==> src/rtl/rr_stream_mux.sv <==
// N-to-1 valid/ready stream mux with round-robin grant, per-packet locking
// and a registered output stage.
module rr_stream_mux #(
  parameter int WIDTH    = 8,
  parameter int CHANNELS = 4,
  parameter int CH_W     = $clog2(CHANNELS)
) (
  input  logic                      clk,
  input  logic                      rst,
  input  logic [CHANNELS-1:0]       in_valid,
  output logic [CHANNELS-1:0]       in_ready,
  input  logic [CHANNELS*WIDTH-1:0] in_data,
  input  logic [CHANNELS-1:0]       in_last,
  output logic                      out_valid,
  input  logic                      out_ready,
  output logic [WIDTH-1:0]          out_data,
  output logic                      out_last,
  output logic [CH_W-1:0]           out_chan
);

  // state  | meaning
  // IDLE   | no packet open; grant goes round-robin starting at ptr
  // LOCKED | packet open on lck; only lck may be granted until its last beat

  typedef enum logic {IDLE = 1'b0, LOCKED = 1'b1} state_t;

  localparam int IW = CH_W + 1;

  state_t          state, state_nxt;
  logic [CH_W-1:0] ptr, lck, rr_grant, grant, ptr_nxt;
  logic [IW-1:0]   idx;
  logic            rr_found, load_en, accept;
  logic [WIDTH-1:0] grant_data;

  // Candidate index is computed one bit wider so non-power-of-two counts wrap cleanly.
  always_comb begin
    rr_grant = ptr;
    rr_found = 1'b0;
    idx      = '0;
    for (int k = 0; k < CHANNELS; k++) begin
      idx = {1'b0, ptr} + IW'(k);
      if (idx >= IW'(CHANNELS)) idx = idx - IW'(CHANNELS);
      if (!rr_found && in_valid[idx[CH_W-1:0]]) begin
        rr_grant = idx[CH_W-1:0];
        rr_found = 1'b1;
      end
    end
  end

  always_comb begin
    grant_data = '0;
    for (int i = 0; i < CHANNELS; i++) begin
      if (grant == CH_W'(i)) grant_data = in_data[i*WIDTH +: WIDTH];
    end
  end

  assign grant   = (state == LOCKED) ? lck : rr_grant;
  assign load_en = !out_valid || out_ready;
  assign accept  = !rst && load_en && in_valid[grant];
  assign ptr_nxt = (grant == CH_W'(CHANNELS-1)) ? '0 : grant + CH_W'(1);

  always_ff @(posedge clk or posedge rst) begin
    if (rst) state <= IDLE;
    else     state <= state_nxt;
  end

  always_comb begin
    state_nxt = state;
    if (accept) state_nxt = in_last[grant] ? IDLE : LOCKED;
  end

  always_comb begin
    in_ready = '0;
    if (!rst && load_en && (state == LOCKED || rr_found)) in_ready[grant] = 1'b1;
  end

  always_ff @(posedge clk or posedge rst) begin
    if (rst) begin
      ptr       <= '0;
      lck       <= '0;
      out_valid <= 1'b0;
      out_data  <= '0;
      out_last  <= 1'b0;
      out_chan  <= '0;
    end else begin
      if (accept) begin
        if (in_last[grant]) ptr <= ptr_nxt;
        else                lck <= grant;
      end
      // An idle load slot drops valid but keeps the last beat visible.
      if (load_en) begin
        out_valid <= accept;
        if (accept) begin
          out_data <= grant_data;
          out_last <= in_last[grant];
          out_chan <= grant;
        end
      end
    end
  end

endmodule

==> config.mk <==
export PLATFORM = asap7
export DESIGN_NAME = rr_stream_mux
export DESIGN_NICKNAME = d
export VERILOG_FILES = /design/src/rtl/rr_stream_mux.sv
export SDC_FILE = /design/constraint.sdc
export NUM_CORES = 1
export LEC_CHECK = 0
export ABC_AREA = 1
export BUFFER_PORTS_ARGS = -buffer_cell BUFx2_ASAP7_75t_R
export CORE_MARGIN = 1.5
export CORE_UTILIZATION = 27
export CORNER = TC
export DETAILED_ROUTE_END_ITERATION = 10
export MAX_ROUTING_LAYER = M5
export PLACE_DENSITY_LB_ADDON = 0.3
export SLEW_MARGIN = 40
export SYNTH_ARGS = -nofsm -noshare
export SYNTH_HDL_FRONTEND = slang
export SYNTH_SLANG_ARGS = --single-unit
==> constraint.sdc <==
# times in ps, capacitances in fF
create_clock -name clk -period 720 [get_ports clk]
set_input_delay 144 -clock clk [delete_from_list [all_inputs] [get_ports clk]]
set_output_delay 144 -clock clk [all_outputs]
set_load 5 [all_outputs]
* After elaboration in Yosys (flattened, before gate mapping)
Index checks and enable logic that the tools add are counted.
W data, S select, Z words.
** Storage, ports and cells
- Register bits :: 17
- Output and inout port bits :: 16
- Word-level logic and storage cells :: 81
** Cells by class
- Bitwise operators :: 1
- Order comparisons :: 10
- Mux-type cells :: 34
- Reduce and logical (&&, ||, !) cells :: 18
- Add/subtract/negate cells :: 8
- Equal/unequal tests :: 3
** Operator list (count)
- $mux W8 :: 4
- $mux W2 :: 10
- $lt A2 B3 Y1 const B :: 5
- $bmux W1 S2 :: 6
- $mux W1 :: 12
- $ge A3 B3 Y1 const B :: 3
- $sub A2 B1 Y2 const B :: 4
- $logic_and A1 B1 Y1 :: 7
- $add A2 B2 Y3 const B :: 2
- $reduce_and A2 Y1 :: 3
- $logic_not A1 Y1 :: 5
- $eq A2 B2 Y1 const B :: 2
- $mux W4 :: 1
- $add A2 B1 Y3 const B :: 1
- $ge A2 B3 Y1 const B :: 1
- $add A2 B1 Y2 const B :: 1
- $demux W1 S2 :: 1
- $eq A2 B1 Y1 const B :: 1
- $ge A2 B1 Y1 const B :: 1
- $logic_not A2 Y1 :: 1
- $logic_or A1 B1 Y1 :: 2
- $not A1 Y1 :: 1

* Logic depth before layout (Yosys ltp)
Gate-level depths: netlist of the first run.
- Word-level depth :: 20
- Gate-level depth with buffers :: 18
- Depth with buffers taken out :: 16

* Worst setup path before layout of the first run
OpenSTA, ideal clock, no wires.
- Path kind :: input-to-output
- From :: input port in_valid[2]
- To :: output port in_ready[1]
- Buffers on the path :: 1
- Cell stages on the path :: 14
- Arrival :: 442.6 ps
- Data required time :: 576.0 ps
- Setup slack :: 133.4 ps
- Cells stage by stage :: INVx1 -> NOR2x1 -> NOR2x1 -> AND2x2 -> AO21x1 -> INVx1 -> NAND2x2 -> NAND2x2 -> NAND2x1 -> AOI21x1 -> BUFx6f -> AOI21x1 -> INVx1 -> NOR2x1
** On the way
- Longest elaborated chain between the ends :: 18
- Elaborated cells on any way between the ends :: 31
- Those cells by class :: order compare (2); mux (20); reduce/logical (9)
** RTL lines
- start: declaration :: line 10 : input logic [CHANNELS-1:0] in_valid,
- $bmux W1 S2 :: line 43 : if (!rr_found && in_valid[idx[CH_W-1:0]]) begin
- $mux W1 (not written as such) :: line 43
- $mux W1 :: line 43
- $logic_not A1 Y1 :: line 43
- $logic_and A1 B1 Y1 :: line 43
- $mux W1 :: line 43
- $logic_not A1 Y1 :: line 43
- $logic_and A1 B1 Y1 :: line 43
- (+2 left out)
- $logic_and A1 B1 Y1 :: line 43
- $mux W2 :: line 43
- $mux W2 :: line 57 : assign grant = (state == LOCKED) ? lck : rr_grant;
- $lt A2 B3 Y1 (not written as such) / $ge A2 B1 Y1 (equally long branches) :: line 74 : if (!rst && load_en && (state == LOCKED || rr_found)) in_ready[grant] = 1'b1;
- $logic_and A1 B1 Y1 (not written as such) :: line 74
- $mux W1 (not written as such) :: line 74
- $demux W1 S2 :: line 74
- $mux W4 (*) :: line 74
- end: declaration :: line 11 : output logic [CHANNELS-1:0] in_ready,
Every way passes the cells marked *; elsewhere a longest branch is shown, timed or not. The select of a mux whose other input is x is not followed.

* Worst setup path in the final report of the first run
- From :: register ptr[0]
- To :: output port in_ready[1]
** On the way
- Longest elaborated chain between the ends :: 20
- Elaborated cells on any way between the ends :: 46
- Those cells by class :: add/sub (7); order compare (6); mux (24); reduce/logical (9)
** RTL lines
- start: declaration :: line 30 : logic [CH_W-1:0] ptr, lck, rr_grant, grant, ptr_nxt;
- start signal: assignment :: line 87 : if (in_last[grant]) ptr <= ptr_nxt;
- parallel branches: the longest is 19 deep, another holds $add A2 B1 Y3
- $mux W4 (*) :: line 74
Every way passes the cells marked *. The select of a mux whose other input is x is not followed.

==> impl_summary.txt, run 1 <==
----------------------------------------------------
[Setup path]
  Termination of the worst setup path ... in_ready[1]
  Crit Path Category ... reg -> out
  Worst setup SP type ... flop
  Reg2Reg Setup Slack ... 121 ps
  Launch point of the worst reg-to-reg path ... ptr[0]$_DFFE_PP0P_
  Data arrival at the endpoint of the critical path ... 529 ps
  Reg2Reg Depth ... 17
  Largest fanout of any net on the critical path ... 13
  Reg-to-reg endpoint ... out_data[6]$_DFFE_PP0P_
  Critical path launch point ... ptr[0]$_DFFE_PP0P_
  Worst Path Required ... 576 ps
  Kind of capture point of the worst setup path ... output pin

[Cells and area]
  Combined flip-flop and latch cell area ... 6.44 um^2
  Area of combinational cells with multiple inputs ... 18.5 um^2
  N_diodes ... 0
  Share of layout cells above drive strength 1 ... 0.305
  Layout filler cell count ... 531
  Net total in the final layout ... 365
  Area growth from synthesis to layout ... 23.3%

[Clock network]
  Post-cts repair resize count ... 0
  Cell chosen for the clock root ... BUFx2_ASAP7_75t_R
  Insertion delay to the later sink of the worst-skew pair ... 46 ps
  Number of sinks driven by the clock tree ... 17
  Post-CTS Setup Repair Bufs ... 0
  Clock-pin transition on the worst setup and hold timing paths ... 32 ps
  CTS buffer count ... 3
  Maximum clock path buffer count ... 2
  Clock tree from TritonCTS ... done
  Maximum level of the CTS H-tree ... 1
  Hold Buf Count CTS ... 0

[Routing]
  M4 WL post-DR ... 61 um
  Total routed wirelength ... 641 um
  Total via count in the routed design ... 2178
  DR WL/cell ... 1.62 um
  Drt initial violations ... 45
  M2 layer wirelength in the final routing ... 255 um
  Vias per cell ... 5.51
  M3 routed wirelength ... 288 um
  Number of routed nets with antenna violations ... 0
  Post-detailed-route DRC marker count ... 0
  First-pass DRT Iterations ... 2

[Floorplan]
  Io pins ... 59
  Die Y ... 13.3 um
  X dimension of the die ... 13.3 um
  Number of placement rows ... 37
  Core Box Area ... 102 um^2
  Starting density of the core ... 0.279
  Total Die Area ... 177 um^2

[Timing]
  Max-Slew Margin vs Limit ... 0.475
  Final Hold Vio Count ... 0
  Finish-stage setup viols ... 0
  Sum Neg Setup Slack ... 0 ps
  Largest clock skew in the final design ... 4.36 ps
  Transition time at the pin with the least slew margin ... 168 ps
  FMAX ... 1490 MHz
  Tmin final ... 673 ps
  Final Max Tran Viols ... 0
  Final cycle utilization of the critical path ... 0.934
  Unrepaired setup endpoints after global routing ... false

[Global routing]
  Largest net degree at the start of global routing ... 18
  Global routing usage summed across all routing layers ... 0.0588
  Global-route wire length before repair ... 1.05 mm
  Total global routing overflow ... 0
  Via count of the first global-routing pass ... 2203

[Flow run]
  Max-cap check violation count ... 0

[Synthesis]
  Synthesized-area fraction occupied by xor and xnor cells ... 0.0173
  Main combinational cell family by area after synthesis ... simple AND/OR/NAND/NOR gates
  Ranking of synthesized cells by instance count ... INVx1_ASAP7_75t_R (49), NAND2x1_ASAP7_75t_R (34), OAI21x1_ASAP7_75t_R (29)
  Post-synthesis async set-or-reset flop share ... 1.00
  Number of distinct library cells after synthesis ... 26
  Fraction of the mapped netlist area in simple logic gates ... 0.367
  Area fraction of the dominant cell type after synthesis ... 0.225
  Netlist Area Pre-Place ... 28.6 um^2
  Cell taking the most area after synthesis ... DFFASRHQNx1_ASAP7_75t_R
  Dominant register cell in the synthesized netlist ... DFFASRHQNx1_ASAP7_75t_R
  Number of warnings reported in the yosys synthesis log ... 1
  Gate count of the mapped netlist ... 246
  Fraction of the mapped netlist area in compound gates ... 0.263
  Portion of the post-synthesis area used by sequential elements ... 0.225
  Leading post-synthesis cells by cell area ... DFFASRHQNx1_ASAP7_75t_R (23%), OAI21x1_ASAP7_75t_R (12%), NAND2x1_ASAP7_75t_R (10%)
  Count leader, synth ... INVx1_ASAP7_75t_R
  Fraction of the mapped netlist area in adder cells ... 0
  Total of flip-flops plus latches after synthesis ... 17
  Mapped Avg Cell Area ... 0.116 um^2

[Run status]
  Result of the run ... complete, no violations

[Power and ir drop]
  VDD IR max ... 0.00253 V
  Leak ... 23.5 nW
  Overall power of the completed layout ... 382 uW
  Ratio of total power to cell area ... 10800 nW/um^2

[Placement]
  Count of buffers inserted at the top-level ports ... 58
  Placer congestion estimate ... 0.544
  Hpwl dp ... 563 um

[Min path]
  Worst min-delay path class ... reg -> reg

----------------------------------------------------
[per-stage QoR]
step / utilization / worst slack, ps / instance area, um^2 / instances / hold WS, ps
finish: 0.344 / 47.2 / 35.3 / 395 / 56.6
global route: 0.344 / 16.3 / 35.3 / 395 / 60.0
CTS: 0.344 / 42.9 / 35.3 / 395 / 57.5
detailed placement: 0.340 / 72.0 / 34.9 / 391 / 58.9
global placement: 0.340 / 77.1 / 34.9 / 391 / 59.0
floorplan: - / 133 / 29.3 / 262 / 55.1
[logic make-up after synthesis]
kind of cell / after synthesis
DFF: 17
and+or+nand+nor: 100
xor gates and xnor gates: 3
buffers and inverters: 60
AOI/OAI and AO/OA: 65
other: 1
[power by group]
part | internal, mW | switching, mW | total (mW)
Sequential | 0.0446 | 0.0133 | 0.0580
Clock | 0.0101 | 0.00924 | 0.0193
Combinational | 0.103 | 0.202 | 0.305
[per-layer routing]
metal / up-vias / global-route usage / part of all wire
M4: 30 / 0.0235 / 0.095
M1: 894 / - / -
M6: 0 / - / 0
M2: 1146 / 0.100 / 0.40
M5: 0 / 0.0132 / 0.055
M3: 108 / 0.0843 / 0.45
M7: - / - / 0
[layout make-up]
cell class                 instances  area share
multi-input combinational        168       0.525
sequential                        17       0.183
timing repair buffer              63       0.132
inverter                          52      0.0661
tap                               74      0.0611
tie                               17      0.0211
clock buffer                       4      0.0120
[worst min path at each step]
stage / start / to / slack [ps] / cells after the start
2_1_floorplan: out_last$_DFFE_PP0P_ / out_last$_DFFE_PP0P_ / 55 / 1
3_3_place_gp: out_last$_DFFE_PP0P_ / out_last$_DFFE_PP0P_ / 59 / 1
3_5_place_dp: out_last$_DFFE_PP0P_ / out_last$_DFFE_PP0P_ / 59 / 1
4_1_cts: out_last$_DFFE_PP0P_ / out_last$_DFFE_PP0P_ / 57 / 1
5_1_grt: out_last$_DFFE_PP0P_ / out_last$_DFFE_PP0P_ / 60 / 1
6_report: out_last$_DFFE_PP0P_ / out_last$_DFFE_PP0P_ / 57 / 1
[sequential cells by signal (all words and copies together), names as in the netlist]
signal     flops
state          1
out_chan       2
out_last       1
lck            2
out_valid      1
out_data       8
ptr            2
[critical path, stage by stage, from the launching register on]
cell and delay [ps]:
DFFASRHQNx1_ASAP7_75t_R 124, INVx3_ASAP7_75t_R 35, NAND2x1_ASAP7_75t_R 23, NAND3x1_ASAP7_75t_R 20, NAND2x2_ASAP7_75t_R 25, INVx2_ASAP7_75t_R 18
NOR3x2_ASAP7_75t_R 21, NAND2x2_ASAP7_75t_R 18, NAND2x2_ASAP7_75t_R 16, NAND2x1_ASAP7_75t_R 11, AOI21x1_ASAP7_75t_R 47, AOI21x1_ASAP7_75t_R 36
INVx1_ASAP7_75t_R 36, NOR2x1_ASAP7_75t_R 16, BUFx2_ASAP7_75t_R 30
[cell usage in the layout, fill, tap and decap left out, types with 8 or more instances in the layout]
cell                     synthesis  final
NAND2x1_ASAP7_75t_R             34     34
AOI21x1_ASAP7_75t_R             18     18
OAI21x1_ASAP7_75t_R             29     29
DFFASRHQNx1_ASAP7_75t_R         17     17
NOR2x1_ASAP7_75t_R              28     28
TIEHIx1_ASAP7_75t_R              1     17
NAND3x1_ASAP7_75t_R             10     10
NAND2x2_ASAP7_75t_R             13     13
AND2x2_ASAP7_75t_R               8      8
INVx1_ASAP7_75t_R               49     49
BUFx2_ASAP7_75t_R                1     61
AO21x1_ASAP7_75t_R               8      8
(Power assumes the default switching activity.)
==> run 2, diff against run 1 <==
Settings changed: CTS_BUF_LIST set to BUFx4_ASAP7_75t_R BUFx8_ASAP7_75t_R.
==> run 2 against run 1 <==
  * Die area did not move
  * Flip-flop and latch count did not move
  * Sequential power barely moved
  * Non-clock buffer count did not move
  * Maximum frequency fell by 0.32%
  * Critical path type unchanged
  * Largest cell class unchanged
  * Highest routed layer unchanged
==> impl_summary.txt, run 2 (same netlist as run 1, synthesis figures left out) <==
----------------------------------------------------
[Run status]
  Result of the run ... complete, no violations

[Global routing]
  Global-route wire length before repair ... 1.05 mm
  Global routing usage summed across all routing layers ... 0.0588
  Via count of the first global-routing pass ... 2203
  Total global routing overflow ... 0
  Largest net degree at the start of global routing ... 18

[Power and ir drop]
  Switching power summed over all nets ... 225 uW
  VDD IR max ... 0.00253 V
  Leak ... 23.4 nW
  Portion of total power attributed to combinational logic ... 0.802
  Part of the total power dissipated in sequential elements ... 0.153
  Switch share ... 0.592
  Ratio of total power to cell area ... 10800 nW/um^2
  Overall power of the completed layout ... 380 uW
  Fraction of power consumed by the clock network ... 0.045
  Total internal power ... 155 uW

[Placement]
  Post-place setup slack ... 72.0 ps
  Hpwl dp ... 563 um
  Placer congestion estimate ... 0.544
  Count of buffers inserted at the top-level ports ... 58
  Placed cell areas ... 34.9 um^2
  Placed Cells incl. Taps ... 391

[Cells and area]
  Area growth from synthesis to layout ... 23.1%
  N_diodes ... 0
  Final Instance Area ... 35.2 um^2
  Number of standard cells in the layout, taps in and fillers out ... 395
  Layout filler cell count ... 533
  Most common cell after layout, fill and taps aside ... BUFx2_ASAP7_75t_R
  Max reg flops ... 8
  Final design utilization ... 0.344
  Largest register by flop count ... out_data
  Net total in the final layout ... 365
  Share of layout cells above drive strength 1 ... 0.305
  Most frequent cells in the layout ... BUFx2_ASAP7_75t_R (58), INVx1_ASAP7_75t_R (49), NAND2x1_ASAP7_75t_R (34), OAI21x1_ASAP7_75t_R (29), NOR2x1_ASAP7_75t_R (28)

[Setup path]
  Critical-path top delay cell ... DFFASRHQNx1_ASAP7_75t_R
  Kind of capture point of the worst setup path ... output pin
  Cells along the critical path ... INVx3, NAND2x1, NAND3x1, NAND2x2, INVx2, NOR3x2, NAND2x2, NAND2x2, NAND2x1, AOI21x1, AOI21x1, INVx1, NOR2x1, BUFx2
  Largest fanout of any net on the critical path ... 13
  Crit Path Category ... reg -> out
  Slowest stage delay, CP ... 121 ps
  Worst setup SP type ... flop
  Crit-path most repeated cell ... NAND2x2_ASAP7_75t_R
  Worst Path Required ... 576 ps
  Data arrival at the endpoint of the critical path ... 531 ps

[Timing]
  Max-Slew Margin vs Limit ... 0.472
  Largest clock skew in the final design ... 2.62 ps
  Final Hold Slack ... 57.6 ps
  Min setup slack post-route ... 45.0 ps
  FMAX ... 1480 MHz
  Transition time at the pin with the least slew margin ... 169 ps
  Final Max Tran Viols ... 0
  Final cycle utilization of the critical path ... 0.937
  Unrepaired setup endpoints after global routing ... false
  Sum Neg Setup Slack ... 0 ps
  Tmin final ... 675 ps
  Finish-stage setup viols ... 0
  Final Hold Vio Count ... 0

[Clock network]
  Maximum clock path buffer count ... 2
  Clock tree from TritonCTS ... done
  Maximum level of the CTS H-tree ... 1
  CTS buffer count ... 3
  Hold Buf Count CTS ... 0
  Post-cts repair resize count ... 0
  Clock-pin transition on the worst setup and hold timing paths ... 21 ps
  Post-CTS Setup Repair Bufs ... 0
  Number of sinks driven by the clock tree ... 17
  Insertion delay to the later sink of the worst-skew pair ... 51 ps
  Cell chosen for the clock root ... BUFx4_ASAP7_75t_R

[Routing]
  M2 layer wirelength in the final routing ... 259 um
  Drt initial violations ... 45
  M3 routed wirelength ... 288 um
  DR WL/cell ... 1.63 um
  First-pass DRT Iterations ... 2
  Vias per cell ... 5.49
  Post-detailed-route DRC marker count ... 0
  Total routed wirelength ... 642 um
  M4 WL post-DR ... 60 um
  Total via count in the routed design ... 2170
  Number of routed nets with antenna violations ... 0

[Floorplan]
  Die Y ... 13.3 um
  Number of placement rows ... 37
  X dimension of the die ... 13.3 um
  Starting density of the core ... 0.279
  Io pins ... 59
  Total Die Area ... 177 um^2
  Core Box Area ... 102 um^2

[Flow run]
  Max-cap check violation count ... 0

[Min path]
  Worst min-delay path class ... reg -> reg

----------------------------------------------------
-- run 2: path summary, 6_finish.rpt --
| path | startpoint | to | slack, ps | cells after the start |
|---|---|---|---|---|
| min | out_last$_DFFE_PP0P_ | out_last$_DFFE_PP0P_ | 58 | 1 |
| min reg2reg | out_last$_DFFE_PP0P_ | out_last$_DFFE_PP0P_ | 58 | 1 |
| max reg2reg | ptr[0]$_DFFE_PP0P_ | out_data[6]$_DFFE_PP0P_ | 124 | 17 |
| max in group asynchronous | rst | out_data[7]$_DFFE_PP0P_ | 564 | 2 |
| min in group asynchronous | rst | out_chan[0]$_DFFE_PP0P_ | 127 | 2 |
| max | ptr[0]$_DFFE_PP0P_ | in_ready[1] | 45 | 14 |
-- run 2: power by group through the flow --
stage,clock [mW],sequential [mW],combinational (mW)
CTS,0.0174,0.0583,0.308
floorplan,0,0.0503,0.284
detailed placement,0,0.0591,0.308
global placement,0,0.0591,0.307
finish,0.0172,0.0581,0.305
global route,0.0184,0.0593,0.322
-- run 2: layer usage --
layer | vias up | share of wire | global-route usage
M7 | - | 0 | -
M1 | 894 | - | -
M5 | 0 | 0.053 | 0.0132
M2 | 1142 | 0.40 | 0.100
M4 | 27 | 0.093 | 0.0235
M6 | 0 | 0 | -
M3 | 107 | 0.45 | 0.0843
-- run 2: cell type report --
| class | instances | area, um^2 | share of cell area |
|---|---|---|---|
| clock inverters | 1 | 0.0583 | 0.00165 |
| inverters | 52 | 2.33 | 0.0662 |
| repair buffers | 63 | 4.67 | 0.132 |
| multi-input cells | 168 | 18.5 | 0.526 |
| well taps | 74 | 2.16 | 0.0612 |
| tie cells | 17 | 0.744 | 0.0211 |
| flip-flops and latches | 17 | 6.44 | 0.183 |
| clock buffers | 3 | 0.306 | 0.00869 |
-- run 2: critical path, delay by kind of cell (launching register included) --
family,cells,cell delay (ps)
flops,1,121
buf+inv,4,120
simple gates,8,150
compound gates,2,84
==> run 3, diff against run 2 <==
Settings changed: CORE_MARGIN 1.5 to 0.5.
==> run 3 against run 2 <==
  * Register-to-register slack is essentially flat
  * Via count shrank 1.1%
  * Setup slack lost 1.6 ps
  * First-iteration DRC count shrank 49%
  * Clock skew grew 0.22 ps
  * Final area is the same
  * Largest power group unchanged
  * Highest routed layer unchanged
==> impl_summary.txt, run 3 (same netlist as run 1, synthesis figures left out) <==
----------------------------------------------------
[Run status]
  Result of the run ... complete, no violations

[Floorplan]
  X dimension of the die ... 11.3 um
  Core Box Area ... 102 um^2
  Io pins ... 59
  Total Die Area ... 128 um^2
  Starting density of the core ... 0.281
  Die Y ... 11.3 um
  Number of placement rows ... 37

[Cells and area]
  Area of combinational cells with multiple inputs ... 18.5 um^2
  Largest register by flop count ... out_data
  Share of layout cells above drive strength 1 ... 0.305
  Most frequent cells in the layout ... BUFx2_ASAP7_75t_R (58), INVx1_ASAP7_75t_R (49), NAND2x1_ASAP7_75t_R (34), OAI21x1_ASAP7_75t_R (29), NOR2x1_ASAP7_75t_R (28)
  Most common cell after layout, fill and taps aside ... BUFx2_ASAP7_75t_R
  Net total in the final layout ... 365
  Area growth from synthesis to layout ... 23.1%
  Combined flip-flop and latch cell area ... 6.44 um^2
  Layout filler cell count ... 530
  Number of standard cells in the layout, taps in and fillers out ... 395
  N_diodes ... 0
  Max reg flops ... 8

[Power and ir drop]
  Ratio of total power to cell area ... 10800 nW/um^2
  Part of the total power dissipated in sequential elements ... 0.152
  Total internal power ... 155 uW
  Switching power summed over all nets ... 226 uW
  VDD IR max ... 0.00258 V
  Fraction of power consumed by the clock network ... 0.046
  Switch share ... 0.593
  Portion of total power attributed to combinational logic ... 0.802
  Leak ... 23.4 nW

[Setup path]
  Crit Path Category ... reg -> out
  Data arrival at the endpoint of the critical path ... 533 ps
  Kind of capture point of the worst setup path ... output pin
  Largest fanout of any net on the critical path ... 12
  Worst setup SP type ... flop
  Worst Path Required ... 576 ps

[Timing]
  Final Hold Vio Count ... 0
  Unrepaired setup endpoints after global routing ... false
  Largest clock skew in the final design ... 2.84 ps
  Finish-stage setup viols ... 0
  Sum Neg Setup Slack ... 0 ps
  Final cycle utilization of the critical path ... 0.940
  FMAX ... 1480 MHz
  Final Max Tran Viols ... 0
  Max-Slew Margin vs Limit ... 0.478
  Tmin final ... 677 ps
  Transition time at the pin with the least slew margin ... 167 ps

[Clock network]
  Insertion delay to the later sink of the worst-skew pair ... 52 ps
  Maximum clock path buffer count ... 2
  Post-CTS Setup Repair Bufs ... 0
  Maximum level of the CTS H-tree ... 1
  Cell chosen for the clock root ... BUFx4_ASAP7_75t_R
  Number of sinks driven by the clock tree ... 17
  Clock tree from TritonCTS ... done
  Post-cts repair resize count ... 0
  Clock-pin transition on the worst setup and hold timing paths ... 22 ps
  Hold Buf Count CTS ... 0
  CTS buffer count ... 3

[Placement]
  Placer congestion estimate ... 0.595
  Hpwl dp ... 501 um
  Placed Cells incl. Taps ... 391
  Count of buffers inserted at the top-level ports ... 58

[Global routing]
  Global routing usage summed across all routing layers ... 0.0779
  Via count of the first global-routing pass ... 2248
  Largest net degree at the start of global routing ... 18
  Total global routing overflow ... 0
  Global-route wire length before repair ... 974 um

[Routing]
  DR WL/cell ... 1.49 um
  Drt initial violations ... 23
  Total via count in the routed design ... 2147
  First-pass DRT Iterations ... 2
  Total routed wirelength ... 589 um
  Vias per cell ... 5.44
  Number of routed nets with antenna violations ... 0
  Post-detailed-route DRC marker count ... 0

[Flow run]
  Max-cap check violation count ... 0

[Min path]
  Worst min-delay path class ... reg -> reg

----------------------------------------------------
run 3: path summary, 6_finish.rpt:
path	slack, ps	start	cells after the start	to
max	43	ptr[0]$_DFFE_PP0P_	14	in_ready[1]
min	57	out_last$_DFFE_PP0P_	1	out_last$_DFFE_PP0P_
max reg2reg	124	ptr[0]$_DFFE_PP0P_	17	out_data[5]$_DFFE_PP0P_
min reg2reg	57	out_last$_DFFE_PP0P_	1	out_last$_DFFE_PP0P_
max in group asynchronous	564	rst	2	out_data[7]$_DFFE_PP0P_
min in group asynchronous	126	rst	2	out_valid$_DFFE_PP0P_
run 3: cell type report:
type | count | share of cell area
timing repair buffer | 63 | 0.132
tap | 74 | 0.0612
inverter | 52 | 0.0662
clock buffer | 3 | 0.00869
multi-input combinational | 168 | 0.526
tie | 17 | 0.0211
clock inverter | 1 | 0.00165
sequential | 17 | 0.183
run 3: power groups by stage:
stage,sequential (mW),clock [mW],combinational [mW]
detailed placement,0.0587,0,0.307
global route,0.0587,0.0186,0.321
CTS,0.0579,0.0179,0.308
finish,0.0577,0.0176,0.306
global placement,0.0587,0,0.306
floorplan,0.0503,0,0.284
run 3: critical path, stage by stage (launching register included):
cell	delay, ps
DFFASRHQNx1_ASAP7_75t_R	117
INVx3_ASAP7_75t_R	34
NOR2x1_ASAP7_75t_R	18
OAI21x1_ASAP7_75t_R	19
NAND2x2_ASAP7_75t_R	31
INVx2_ASAP7_75t_R	18
NOR3x2_ASAP7_75t_R	21
NAND2x2_ASAP7_75t_R	18
NAND2x2_ASAP7_75t_R	17
NAND2x1_ASAP7_75t_R	11
AOI21x1_ASAP7_75t_R	48
AOI21x1_ASAP7_75t_R	37
INVx1_ASAP7_75t_R	38
NOR2x1_ASAP7_75t_R	17
BUFx2_ASAP7_75t_R	31
run 3: per-layer routing:
metal / routed length (um) / part of all wire / GRT usage / vias up
M7: 0 / 0 / - / -
M6: 0 / 0 / - / 0
M5: 18 / 0.031 / 0.0134 / 0
M4: 36 / 0.061 / 0.0136 / 26
M3: 282 / 0.48 / 0.121 / 97
M2: 251 / 0.43 / 0.143 / 1129
M1: - / - / - / 895
run 3: stage by stage:
stage | hold slack, ps | total power, mW | cell area (um^2) | setup slack (ps) | util
2_1_floorplan | 55.1 | 0.334 | 29.3 | 133 | -
3_3_place_gp | 57.2 | 0.365 | 34.9 | 76.8 | 0.342
3_5_place_dp | 58.5 | 0.366 | 34.9 | 70.9 | 0.342
4_1_cts | 58.0 | 0.384 | 35.2 | 42.8 | 0.346
5_1_grt | 58.9 | 0.399 | 35.2 | 21.7 | 0.346
6_report | 57.2 | 0.381 | 35.2 | 43.4 | 0.346
